**config.mk**
```make
export PLATFORM = ihp-sg13g2
export DESIGN_NAME = mc_core_sequencer
export DESIGN_NICKNAME = d
export VERILOG_FILES = /design/src/rtl/core_pkg.sv /design/src/rtl/hs_timeout_ctr.sv /design/src/rtl/mc_core_sequencer.sv
export SDC_FILE = /design/constraint.sdc
export NUM_CORES = 1
export LEC_CHECK = 0
export BUFFER_PORTS_ARGS = -buffer_cell sg13g2_buf_4
export CAP_MARGIN = 30
export CORE_MARGIN = 30
export CORE_UTILIZATION = 42
export CTS_CLUSTER_SIZE = 7
export DETAILED_ROUTE_END_ITERATION = 8
export HOLD_SLACK_MARGIN = 0.12
export PLACE_DENSITY = 0.78
export SYNTH_ARGS = -nofsm -noshare
export SYNTH_HDL_FRONTEND = slang
export SYNTH_SLANG_ARGS = --single-unit
```
**constraint.sdc**
```tcl
create_clock -name clk -period 1.2 [get_ports clk]
set_clock_uncertainty 0.1 [all_clocks]
set_input_delay 0.06 -clock clk [delete_from_list [all_inputs] [get_ports clk]]
set_output_delay 0.06 -clock clk [all_outputs]
set_load 0.1 [all_outputs]
```
**src/rtl/core_pkg.sv**
```systemverilog
// Shared types for the multi-cycle RV32I sequencer: FSM state encoding,
// error codes and the fixed instruction word width.
package core_pkg;

    localparam int WORD = 32;

    typedef enum logic [2:0] {
        ST_FETCH = 3'd0,
        ST_EXEC  = 3'd1,
        ST_MEM   = 3'd2,
        ST_WB    = 3'd3,
        ST_HALT  = 3'd4,
        ST_ERROR = 3'd5
    } state_t;

    localparam logic [1:0] ERR_NONE     = 2'd0;
    localparam logic [1:0] ERR_FETCH_TO = 2'd1;
    localparam logic [1:0] ERR_DATA_TO  = 2'd2;
    localparam logic [1:0] ERR_MISALIGN = 2'd3;

endpackage

```
**src/rtl/hs_timeout_ctr.sv**
```systemverilog
// Handshake wait counter shared by the FETCH and MEM states. hit flags the
// last allowed wait cycle; TIMEOUT_CYCLES = 0 never hits.
module hs_timeout_ctr #(
    parameter int unsigned TIMEOUT_CYCLES = 255
) (
    input  logic clk,
    input  logic rst,
    input  logic clr,
    input  logic en,
    output logic hit
);

    localparam int unsigned W = (TIMEOUT_CYCLES < 2) ? 1 : $clog2(TIMEOUT_CYCLES);
    localparam logic [W-1:0] LIMIT = W'((TIMEOUT_CYCLES > 0) ? TIMEOUT_CYCLES - 1 : 0);

    logic [W-1:0] cnt;

    // Saturates at LIMIT so a disabled timeout cannot wrap into a false hit.
    always_ff @(posedge clk) begin
        if (rst || clr) begin
            cnt <= '0;
        end else if (en && (cnt != LIMIT)) begin
            cnt <= cnt + W'(1);
        end
    end

    assign hit = (TIMEOUT_CYCLES != 0) && en && (cnt == LIMIT);

endmodule

```
**src/rtl/mc_core_sequencer.sv**
```systemverilog
// Multi-cycle FETCH/EXEC/MEM/WB sequencer with PC, IR and load-data latch.
// Optional perf counters are built only when PERF_CNT_EN is defined.
module mc_core_sequencer
    import core_pkg::*;
#(
    parameter int                XLEN           = 32,
    parameter logic [XLEN-1:0]   RESET_VECTOR   = {XLEN{1'b0}},
    parameter int unsigned       TIMEOUT_CYCLES = 255,
    parameter int                CNT_W          = 64
) (
    input  logic              clk,
    input  logic              rst,
    input  logic              instruc_mem_valid,
    input  logic [WORD-1:0]   instruction,
    input  logic              data_mem_valid,
    input  logic [XLEN-1:0]   load_data_in,
    input  logic              is_load,
    input  logic              is_store,
    input  logic              rd_write,
    input  logic [XLEN-1:0]   next_pc,
    input  logic              halt_req,
    output logic              instruction_mem_request,
    output logic              instruction_mem_we_re,
    output logic [XLEN-1:0]   pc_address,
    output logic [WORD-1:0]   ir,
    output logic              data_mem_request,
    output logic              data_mem_we_re,
    output logic [XLEN-1:0]   load_data_q,
    output logic              rf_we,
    output logic [2:0]        state_o,
    output logic              halted,
    output logic              err,
    output logic [1:0]        err_code,
    output logic [CNT_W-1:0]  cycle_cnt,
    output logic [CNT_W-1:0]  instret_cnt
);

    state_t          state, state_nx;
    logic [1:0]      code_q, code_nx;
    logic [XLEN-1:0] pc_q;
    logic [WORD-1:0] ir_q;
    logic [XLEN-1:0] ld_q;
    logic            st_q;
    logic            wr_q;
    logic            to_hit;

    hs_timeout_ctr #(.TIMEOUT_CYCLES(TIMEOUT_CYCLES)) u_to (
        .clk (clk),
        .rst (rst),
        .clr (state_nx != state),
        .en  ((state == ST_FETCH) || (state == ST_MEM)),
        .hit (to_hit)
    );

    // Handshake: a request is held high for the whole FETCH/MEM state; the
    // memory answers with a single-cycle valid, sampled only in that state.
    // A valid in the same cycle as the timeout hit is accepted.
    always_comb begin
        state_nx = state;
        code_nx  = code_q;
        case (state)
            ST_FETCH: begin
                if (instruc_mem_valid) begin
                    state_nx = ST_EXEC;
                end else if (to_hit) begin
                    state_nx = ST_ERROR;
                    code_nx  = ERR_FETCH_TO;
                end
            end
            ST_EXEC:  state_nx = (is_load || is_store) ? ST_MEM : ST_WB;
            ST_MEM: begin
                if (data_mem_valid) begin
                    state_nx = ST_WB;
                end else if (to_hit) begin
                    state_nx = ST_ERROR;
                    code_nx  = ERR_DATA_TO;
                end
            end
            ST_WB: begin
                if (next_pc[1:0] != 2'b00) begin
                    state_nx = ST_ERROR;
                    code_nx  = ERR_MISALIGN;
                end else if (halt_req) begin
                    state_nx = ST_HALT;
                end else begin
                    state_nx = ST_FETCH;
                end
            end
            ST_HALT:  if (!halt_req) state_nx = ST_FETCH;
            ST_ERROR: state_nx = ST_ERROR;
            default:  state_nx = ST_ERROR;
        endcase
    end

    // Decode flags are captured in EXEC so MEM/WB outputs depend on state only.
    always_ff @(posedge clk) begin
        if (rst) begin
            state  <= ST_FETCH;
            code_q <= ERR_NONE;
            pc_q   <= RESET_VECTOR;
            ir_q   <= '0;
            ld_q   <= '0;
            st_q   <= 1'b0;
            wr_q   <= 1'b0;
        end else begin
            state  <= state_nx;
            code_q <= code_nx;
            if ((state == ST_FETCH) && instruc_mem_valid) ir_q <= instruction;
            if (state == ST_EXEC) begin
                st_q <= is_store;
                wr_q <= rd_write & ~is_store;
            end
            if ((state == ST_MEM) && data_mem_valid && !st_q) ld_q <= load_data_in;
            if (state == ST_WB) pc_q <= next_pc;
        end
    end

    assign instruction_mem_request = (state == ST_FETCH) & ~rst;
    assign instruction_mem_we_re   = 1'b0;
    assign data_mem_request        = (state == ST_MEM) & ~rst;
    assign data_mem_we_re          = (state == ST_MEM) & st_q & ~rst;
    assign rf_we                   = (state == ST_WB) & wr_q & ~rst;
    assign pc_address              = pc_q;
    assign ir                      = ir_q;
    assign load_data_q             = ld_q;
    assign state_o                 = state;
    assign halted                  = (state == ST_HALT);
    assign err                     = (state == ST_ERROR);
    assign err_code                = code_q;

`ifdef PERF_CNT_EN
    logic [CNT_W-1:0] cyc_q;
    logic [CNT_W-1:0] ret_q;

    always_ff @(posedge clk) begin
        if (rst) begin
            cyc_q <= '0;
            ret_q <= '0;
        end else begin
            cyc_q <= cyc_q + CNT_W'(1);
            if (state == ST_WB) ret_q <= ret_q + CNT_W'(1);
        end
    end

    assign cycle_cnt   = cyc_q;
    assign instret_cnt = ret_q;
`else
    assign cycle_cnt   = '0;
    assign instret_cnt = '0;
`endif

endmodule
```
* After elaboration in Yosys (flattened, before gate mapping)
Index checks and enable logic that the tools add are counted.
Word-level totals: register bits 111, bits of input ports 104, output and inout bits 236, word-level logic and storage cells 58
Operators by class: multiplexer cells 14, bitwise operators 9, eq/ne operators 13, add/sub/neg operators 1, reductions and logical operators 13
Operator list (number):
- two-way mux 3 bit | 6
- one-hot mux 3 bit (5 select lines) | 1
- two-way mux 2 bit | 5
- != test 2 bit (second input constant) | 5
- adder 8 x 1 -> 8 bit (second input constant) | 1
- equality test 8 bit (second input constant) | 1
- != test 8 bit (second input constant) | 1
- AND 1 bit | 7
- equality test 3 x 2 -> 1 bit (second input constant) | 2
- equality test 3 bit (second input constant) | 2
- one-hot mux 2 bit (3 select lines) | 1
- AND reduction 6 bit | 1
- logical AND 1 bit | 5
- equality test 3 x 1 -> 1 bit (second input constant) | 1
- logical NOT 3 bit | 1
- logical OR 1 bit | 3
- != test 3 bit | 1
- nonzero test 3 bit | 1
- inverter 1 bit | 2
- nonzero test 2 bit | 1
- logical NOT 1 bit | 1
- two-way mux 1 bit | 1

* Depth between registers and ports, before layout
Gate-level depths: netlist of the first run.
depth after elaboration 8, gate-level depth with buffers 8

* Hierarchy
From an unflattened synthesis of the first run, not the netlist that was laid out.
Second synthesis, totals: cell total of the unflattened synthesis 662, area, all modules 10213.3 sq um
By module, submodules not included:
- mc_core_sequencer | sequential area each 5045.8 sq um, area an instance 9471.2 sq um, cells each 619, times used 1
- hs_timeout_ctr | sequential area each 391.9 sq um, area an instance 742.1 sq um, cells each 43, times used 1

* Worst setup path before layout of the first run
No wires, ideal clock.
path kind register to output, start point register state[2] (netlist: state_o[2]), end point output port data_mem_we_re, path slack -1.286 ns, arrival 2.326 ns, stages on the path, launching flop included 6, cell sequence dfrbpq_1 -> buf_8 -> buf_2 -> or2_1 -> nor3_1 -> and2_1
On the way: word-level cells in the longest chain between the ends 3
Ends and longest elaborated chain:
- from (decl) | RTL line mc_core_sequencer.sv:38 | state_t state, state_nx;
- from (signal assigned) | RTL line mc_core_sequencer.sv:106 | state <= state_nx;
- equality test 3 x 2 -> 1 bit | RTL line mc_core_sequencer.sv:121 | assign data_mem_we_re = (state == ST_MEM) & st_q & ~rst;
- AND 1 bit (2 in series) | RTL line mc_core_sequencer.sv:121
- to (decl) | RTL line mc_core_sequencer.sv:27 | output logic data_mem_we_re,
No other way between the ends.

* Worst setup path after layout of the first run
start point register state[0] (netlist: state_o[0]), end point register u_to.cnt[3]
On the way: word-level cells in the longest chain between the ends 8, elaborated cells on any way between the ends 15, classes of those cells eq/ne: 5; mux: 5; reduce/logical: 5
Ends and longest elaborated chain:
- equality test 3 x 2 -> 1 bit / logical NOT 3 bit (equally long branches) | RTL line mc_core_sequencer.sv:51, mc_core_sequencer.sv:61
- logical OR 1 bit | RTL line mc_core_sequencer.sv:51 | .en ((state == ST_FETCH) || (state == ST_MEM)),
- logical AND 1 bit | RTL line hs_timeout_ctr.sv:27 | assign hit = (TIMEOUT_CYCLES != 0) && en && (cnt == LIMIT);
- two-way mux 3 bit | RTL line mc_core_sequencer.sv:65, mc_core_sequencer.sv:74
- two-way mux 3 bit, on equally long branches | RTL line mc_core_sequencer.sv:72, mc_core_sequencer.sv:63
- one-hot mux 3 bit (5 select lines) | RTL line mc_core_sequencer.sv:61 | case (state)
- != test 3 bit | RTL line mc_core_sequencer.sv:50 | .clr (state_nx != state),
- logical OR 1 bit | RTL line hs_timeout_ctr.sv:20 | if (rst || clr) begin
- to (signal assigned) | RTL line hs_timeout_ctr.sv:23 | cnt <= cnt + W'(1);
- to (decl) | RTL line hs_timeout_ctr.sv:16 | logic [W-1:0] cnt;
Parallel ways exist; a longest one is shown, timed or not. A chain may end at the register's enable or synchronous reset.

==> results of run 1 <==
## power breakdown
part	switching (W)	total, W	internal (W)
Combinational	0.00193	0.00274	0.000811
Sequential	0.0000741	0.00529	0.00522
Clock	0.00110	0.00324	0.00213
Total	0.00311	0.0113	0.00816
## worst max-delay path by stage
stage,from,end,slack (ns),cells past startpoint
detailed placement,state_o[1],ir[8],-0.003,6
global placement,state_o[0],load_data_q[1],0.02,5
floorplan,state_o[2],data_mem_we_re,-0.54,5
finish,state_o[0],u_to.cnt[3],-0.10,8
global route,state_o[0],u_to.cnt[3],-0.15,8
CTS,state_o[0],rf_we,-0.04,5
## flip-flops by register name, indices dropped and copies added, names as in the netlist
name / cells
ir: 32
wr_q: 1
load_data_q: 32
u_to.cnt: 8
state_o: 3
pc_address: 32
err_code: 2
st_q: 1
## metrics by stage
| step | total power [W] | area (um2) | util |
|---|---|---|---|
| after CTS | 0.01109 | 17450 | 0.7194 |
| after global placement | 0.007597 | 14740 | 0.6080 |
| after global routing | 0.01156 | 17980 | 0.7413 |
| after detailed placement | 0.007616 | 14740 | 0.6080 |
| final | 0.01127 | 17980 | 0.7413 |
| after floorplan | 0.007176 | 12470 | - |
## area by class of cell
cell class | count | area [um2]
fillers | 947 | 6274
repair buffers | 417 | 6122
flip-flops and latches | 111 | 5443
multi-input cells | 379 | 3779
tie cells | 240 | 1742
clock buffers | 31 | 851.0
inverters | 6 | 34.47
clock inverters | 1 | 5.443
## repair_timing
| action | 4_1_cts | 5_1_grt |
|---|---|---|
| hold buffers | 103 | 0 |
| setup buffers | 7 | 20 |
| gates resized for setup | 18 | 70 |
| endpoints found under the setup margin | 10 | 70 |
| pin swaps | 7 | 17 |
| endpoints found under the hold margin | 111 | 0 |
## routing by layer
metal | vias up | part of all wire | routed length, um | track usage
Metal1 | 2887 | - | - | -
Metal2 | 2632 | 0.56 | 20500 | 0.2419
Metal3 | 153 | 0.41 | 14730 | 0.1427
Metal4 | 2 | 0.030 | 1101 | 0.005385
Metal5 | - | 0.00019 | 7 | 0
## kinds of logic after synthesis
logic type / Yosys count
other cells: 2
flops: 111
simple gates: 257
compound gates: 112
xor+xnor: 7
mux: 3
buf+inv: 178
## critical path: stages (launching register included)
cell and delay (ns):
dfrbpq_2 0.23, buf_1 0.11, buf_8 0.08, or2_1 0.09
nand3_1 0.11, a21oi_1 0.11, o21ai_1 0.12, buf_8 0.12
nor3_2 0.09
## placed cells by master, fill, tap and decap left out, types with 3 or more instances in the layout
| cell type | instances |
|---|---|
| and2_1 | 5 |
| buf_1 | 66 |
| inv_1 | 6 |
| buf_8 | 29 |
| nand3_1 | 4 |
| tiehi | 111 |
| nor2_2 | 3 |
| o21ai_1 | 7 |
| nor2b_1 | 3 |
| nand2_1 | 114 |
| a21oi_2 | 33 |
| or2_1 | 6 |
| buf_4 | 215 |
| dfrbpq_2 | 3 |
| a21oi_1 | 70 |
| dfrbpq_1 | 108 |
| buf_2 | 16 |
| nand2_2 | 88 |
| dlygate4sd3_1 | 103 |
| buf_16 | 19 |
| tielo | 129 |
| xor2_1 | 6 |
| nor3_2 | 11 |
| nor2_1 | 10 |
==> impl_metrics.ini, run 1 <==
[outcome]
status = complete, but fails checks
violations = max-fanout violations, negative setup slack

[setup_path]
r2r-start = state_o[0]
crit_path_max_fanout = 8
worst_ep_arrival_time_ns = 1.37
ff2ff_setup_slack_ns = -0.10
required_ns = 1.27
start_kind = flop
end_kind = flop
r2r_cells = 8
worstSetupPathType = flop to flop
r2r_end = u_to.cnt[3]

[route]
drt_first_iter_violations = 302
ant_nets = 0
wl_per_cell_um = 30.67
wl_um = 36340
num_vias = 5674
via_per_inst = 4.788
firstDrtPassIters = 4
drc = 0

[place]
dp_slack_ns = -0.002667
hpwl_um = 26340
port_buffers = 210
post-place-cells = 1025
gp_congestion = 0.6064

[sta]
tns_ns = -0.8979
fmax_mhz = 768.8
finalHoldViolCount = 0
fanout_violations = 1
setup_viol = 20
rsz0062_at_grt = true
slew_headroom = 0.9217
layout_setup_ws_ns = -0.1007
whs_ns = 0.1973
slew_viol_final = 0
fin_crit_sh = 1.084
worstMarginPinSlew_ns = 0.1962
min_period_ns = 1.301

[finish]
num_antenna_cells = 0
syn_to_final_growth_pct = 73.34
fin_cells = 1185
drive_gt1_frac = 0.3595
nNetsFinal = 1276

[synth]
ys_ff_latch = 111
syn-cell-area_um2 = 10370
yosys.area_share.simple = 0.2035
netlist_top_cells_area = dfrbpq_1 (52%), nand2_1 (12%), buf_1 (11%)
synth-xor-area-share = 0.009797
synth.area.mux_share = 0.005248
ys_types = 32
yosys_most_used_dff = dfrbpq_1
yosysWarnings = 1
yosys-top-cells-count = nand2_1 (172), buf_1 (152), dfrbpq_1 (111), a21oi_1 (73)
synth_compound_area_frac = 0.1144
syn_avg_cell_area_um2 = 15.48
syn_inst = 670
synth_top_cell_by_area = dfrbpq_1
synthDominantCellAreaShare = 0.5243
synth_comb_area_leader = simple AND/OR/NAND/NOR gates
synth.most_common_cell = nand2_1
synth-seq-area-share = 0.5243

[global_routing]
grt_max_degree = 17
grt_pass1_wl_um = 48790
grt.total_usage = 0.09472
first_global_vias = 5869
grt.overflow.total = 0
antenna_found_initial = 0

[die]
rows = 41
n_tap_cell = 0
coreArea_um2 = 24250
ioPinCount = 340
die_w_um = 217.1
die_area_um2 = 47150
die_h_um = 217.1
initial_core_util = 0.4277

[cts]
clock_sinks = 111
htree_levels = 4
cts_buffers = 17
cts_root_buffer = buf_8
cts_tree = done
insertion_delay_ns = 0.30
clk_pin_slew_worst_paths_ns = 0.03
cts.path.max_buffers = 2

[worst_hold_path]
hp-class = flop to flop
holdPathEnd = pc_address[3]
hold_depth = 2
hp-start = pc_address[3]

[power_and_ir_drop]
p_leak_nw = 588.9
ir_drop_uv = 8353
cellPowerDensity_nw_per_um2 = 626.8

[flow_run]
maxCapViolations = 0
Note: power is estimated with default switching activity, not from simulation.
==> run 2, diff against run 1 <==
--- a/config.mk
+++ b/config.mk
@@ -7,12 +7,13 @@
 export LEC_CHECK = 0
 export BUFFER_PORTS_ARGS = -buffer_cell sg13g2_buf_4
 export CAP_MARGIN = 30
+export CELL_PAD_IN_SITES_DETAIL_PLACEMENT = 1
+export CELL_PAD_IN_SITES_GLOBAL_PLACEMENT = 2
 export CORE_MARGIN = 30
-export CORE_UTILIZATION = 42
+export CORE_UTILIZATION = 25
 export CTS_CLUSTER_SIZE = 7
 export DETAILED_ROUTE_END_ITERATION = 8
-export HOLD_SLACK_MARGIN = 0.12
-export PLACE_DENSITY = 0.78
+export PLACE_DENSITY_LB_ADDON = 0.1
 export SYNTH_ARGS = -nofsm -noshare
 export SYNTH_HDL_FRONTEND = slang
 export SYNTH_SLANG_ARGS = --single-unit
==> impl_metrics.ini, run 2 (synthesis gave the netlist of run 1 again) <==
[setup_path]
r2r_cells = 7
r2r-start = state_o[1]
required_ns = 1.28
ff2ff_setup_slack_ns = -0.05
worst_ep_arrival_time_ns = 1.33
end_kind = flop
start_kind = flop
r2r_end = u_to.cnt[4]
crit_path_max_fanout = 6
worstSetupPathType = flop to flop

[sta]
layout_setup_ws_ns = -0.05206
fin_crit_sh = 1.043
min_period_ns = 1.252
finalHoldViolCount = 0
whs_ns = 0.05059
worstMarginPinSlew_ns = 0.2724
fanout_violations = 1
slew_headroom = 0.8914
fmax_mhz = 798.7
slew_viol_final = 0
rsz0062_at_grt = true
setup_viol = 28

[finish]
fill_cells = 2820
syn_to_final_growth_pct = 71.34
mostFrequentLayoutCells = buf_4 (214), nand2_1 (137), tielo (129)
nNetsFinal = 1272
final_core_util = 0.4369
final_common_cell = buf_4
drive_gt1_frac = 0.3395
num_antenna_cells = 0

[route]
drc = 0
via_per_inst = 4.421
ant_nets = 0
wl_per_cell_um = 29.49
drt_first_iter_violations = 154
num_vias = 5221
wl_um = 34830
firstDrtPassIters = 4

[die]
ioPinCount = 340
initial_core_util = 0.2550
coreArea_um2 = 40680
die_w_um = 263.7
rows = 53
n_tap_cell = 0
die_area_um2 = 69520
die_h_um = 263.7

[cts]
cts_tree = done
cts.path.max_buffers = 2
clk_pin_slew_worst_paths_ns = 0.03
cts_buffers = 17
htree_levels = 4
insertion_delay_ns = 0.31
cts_root_buffer = buf_8
clock_sinks = 111

[global_routing]
grt_pass1_wl_um = 49210
grt_max_degree = 17
first_global_vias = 5974
antenna_found_initial = 0
grt.total_usage = 0.06575
grt.overflow.total = 0

[power_and_ir_drop]
combPwrFrac = 0.239
p_leak_nw = 1481
p_sw_frac = 0.2748
power.internal_w = 0.008148
cellPowerDensity_nw_per_um2 = 632.4
ir_drop_uv = 12870
p_clk_frac = 0.292
p_switching_w = 0.003089
seq_power_share = 0.469
power.total_w = 0.01124

[outcome]
violations = max-fanout violations, negative setup slack
status = complete, but fails checks

[worst_hold_path]
hp-class = input port to flop
holdPathEnd = state_o[2]
hp-start = halt_req
hold_depth = 5

[flow_run]
maxCapViolations = 0

[place]
hpwl_um = 28620
port_buffers = 210
gp_congestion = 0.5968
[run 2: cell count changes in the layout (fill, tap and decap cells not counted), moves of 2 or more]
cell / delta
a21oi_1: +3
a21oi_2: -3
buf_1: -5
buf_2: +6
dlygate4sd3_1: -2
nand2_1: +23
nand2_2: -23
[run 2: how the worst max path moves through the flow]
stage,startpoint,end,slack [ns],cells after the start
2_1_floorplan,state_o[2],data_mem_we_re,-0.54,5
3_3_place_gp,state_o[2],load_data_q[24],0.01,5
3_5_place_dp,state_o[0],u_to.cnt[0],-0.01,7
4_1_cts,state_o[1],rf_we,-0.09,6
5_1_grt,state_o[1],rf_we,-0.15,6
6_report,state_o[1],u_to.cnt[4],-0.05,7
[run 2: final cells by class]
class | count | area, um2 | share of cell area
tie cells | 240 | 1742 | 0.09802
flip-flops and latches | 111 | 5443 | 0.3063
multi-input cells | 379 | 3671 | 0.2066
clock inverters | 1 | 5.443 | 0.0003063
repair buffers | 413 | 6024 | 0.3390
clock buffers | 31 | 851.0 | 0.04789
inverters | 6 | 34.47 | 0.001940
[run 2: worst max-delay path, stage by stage, from the launching register on]
cell	delay [ns]
dfrbpq_2	0.18
buf_2	0.13
mux2_1	0.19
nand2_2	0.05
nand4_1	0.12
mux2_2	0.20
buf_2	0.10
nor3_2	0.06
[run 2: what timing repair did]
item                                    in CTS  in global routing
cloned                                       0                  0
endpoints found under the hold margin       99                  0
gates resized for setup                     33                 27
hold buffers                               101                  0
setup buffers                               13                  7
endpoints found under the setup margin      27                107
pin swaps                                   12                  8
[run 2: power by group through the flow]
stage	Sequential, W	Clock [W]	Combinational (W)
2_1_floorplan	0.00581	0	0.00136
3_3_place_gp	0.00533	0	0.00232
3_5_place_dp	0.00533	0	0.00232
4_1_cts	0.00527	0.00340	0.00260
5_1_grt	0.00528	0.00351	0.00282
6_report	0.00528	0.00328	0.00268
[run 2: per-layer routing]
metal,GRT usage,wire [um]
Metal2,0.1577,18770
Metal5,0,0
Metal3,0.1099,15920
Metal4,0,135
[run 2: per-stage QoR]
stage	setup slack, ns	TNS (ns)	cell area (um2)	std cells
finish	-0.05206	-0.5322	17770	1181
global route	-0.1476	-3.906	17770	1181
CTS	-0.09470	-2.867	17540	1174
detailed placement	-0.01348	-0.04935	14720	1028
global placement	0.01094	0	14720	1028
floorplan	-0.5369	-8.450	12470	908
==> run 3, diff against run 2 <==
--- a/config.mk
+++ b/config.mk
@@ -13,6 +13,7 @@
 export CORE_UTILIZATION = 25
 export CTS_CLUSTER_SIZE = 7
 export DETAILED_ROUTE_END_ITERATION = 8
+export MAX_ROUTING_LAYER = Metal4
 export PLACE_DENSITY_LB_ADDON = 0.1
 export SYNTH_ARGS = -nofsm -noshare
 export SYNTH_HDL_FRONTEND = slang
==> impl_metrics.ini, run 3 (synthesis gave the netlist of run 1 again) <==
[outcome]
status = complete, but fails checks
violations = max-fanout violations, negative setup slack

[finish]
drive_gt1_frac = 0.3398
fin_cells = 1180
num_antenna_cells = 0
nNetsFinal = 1271
final_area_um2 = 17690
final_common_cell = buf_4
final_core_util = 0.4350
syn_to_final_growth_pct = 70.61
mostFrequentLayoutCells = buf_4 (216), nand2_1 (137), tielo (129)

[sta]
fanout_violations = 1
slew_headroom = 0.8897
setup_viol = 24
min_period_ns = 1.251
rsz0062_at_grt = true
tns_ns = -0.5085
fin_crit_sh = 1.042
fmax_mhz = 799.4
layout_setup_ws_ns = -0.05093
worstMarginPinSlew_ns = 0.2767
finalHoldViolCount = 0
whs_ns = 0.05188
slew_viol_final = 0

[cts]
htree_levels = 4
cts_root_buffer = buf_8
cts_tree = done
cts.path.max_buffers = 2
clock_sinks = 111
insertion_delay_ns = 0.31
cts_buffers = 17
clk_pin_slew_worst_paths_ns = 0.03

[power_and_ir_drop]
p_leak_nw = 1483
cellPowerDensity_nw_per_um2 = 634.7
ir_drop_uv = 12920

[die]
coreArea_um2 = 40680
n_tap_cell = 0
die_w_um = 263.7
rows = 53
die_h_um = 263.7
initial_core_util = 0.2550
ioPinCount = 340
die_area_um2 = 69520

[place]
place_area_um2 = 14720
port_buffers = 210
hpwl_um = 28620
gp_congestion = 0.7513
post-place-cells = 1028

[setup_path]
start_kind = flop
end_kind = flop
crit_path_max_fanout = 6
required_ns = 1.28
ff2ff_setup_slack_ns = -0.05
worst_ep_arrival_time_ns = 1.33
worstSetupPathType = flop to flop

[global_routing]
antenna_found_initial = 0
grt_pass1_wl_um = 49360
grt.overflow.total = 0
first_global_vias = 6015
grt.total_usage = 0.09092
grt_max_degree = 17

[route]
wl_um = 34830
drt_first_iter_violations = 166
wl_per_cell_um = 29.51
firstDrtPassIters = 4
via_per_inst = 4.425
drc = 0
num_vias = 5222
ant_nets = 0

[flow_run]
maxCapViolations = 0

[worst_hold_path]
hp-class = input port to flop
[run 3: repair_timing]
action	4_1_cts	5_1_grt
hold endpoints to repair	99	0
setup buffers	13	6
gates resized for setup	33	21
pin swaps	12	6
hold buffers	101	0
endpoints found under the setup margin	27	107
[run 3: cell type report]
type | count | area [um2]
Clock buffer | 31 | 851.0
Clock inverter | 1 | 5.443
Fill cell | 2828 | 22980
Inverter | 6 | 34.47
Multi-Input combinational cell | 379 | 3671
Sequential cell | 111 | 5443
Tie cell | 240 | 1742
Timing Repair Buffer | 412 | 5948
[run 3: where the power goes]
| group | switching [W] | internal [W] |
|---|---|---|
| combinational | 0.00188 | 0.000788 |
| sequential | 0.0000582 | 0.00522 |
| clock | 0.00115 | 0.00213 |
[run 3: final timing paths]
| path | startpoint | to | cells past startpoint |
|---|---|---|---|
| setup / recovery | state_o[1] | u_to.cnt[4] | 7 |
| hold / removal | halt_req | state_o[2] | 5 |
| setup reg to reg | state_o[1] | u_to.cnt[4] | 7 |
| hold reg to reg | pc_address[4] | pc_address[4] | 2 |
[run 3: through the flow]
stage | total power [W] | setup WS [ns]
after floorplan | 0.007176 | -0.5369
after global placement | 0.007650 | 0.01094
after detailed placement | 0.007651 | -0.01348
after CTS | 0.01127 | -0.09470
after global routing | 0.01161 | -0.1469
final | 0.01123 | -0.05093
[run 3: metal layers]
layer | GRT usage | routed length [um] | vias to the layer above
Metal5 | - | 0 | -
Metal4 | 0 | 65 | 0
Metal3 | 0.1095 | 15920 | 18
Metal2 | 0.1583 | 18840 | 2334
Metal1 | - | - | 2870
[run 3: worst max-delay path: stages (launching register included)]
cell and delay, ns:
dfrbpq_2 0.18, buf_2 0.13, mux2_1 0.19, nand2_2 0.05
nand4_1 0.12, mux2_2 0.20, buf_2 0.10, nor3_2 0.06
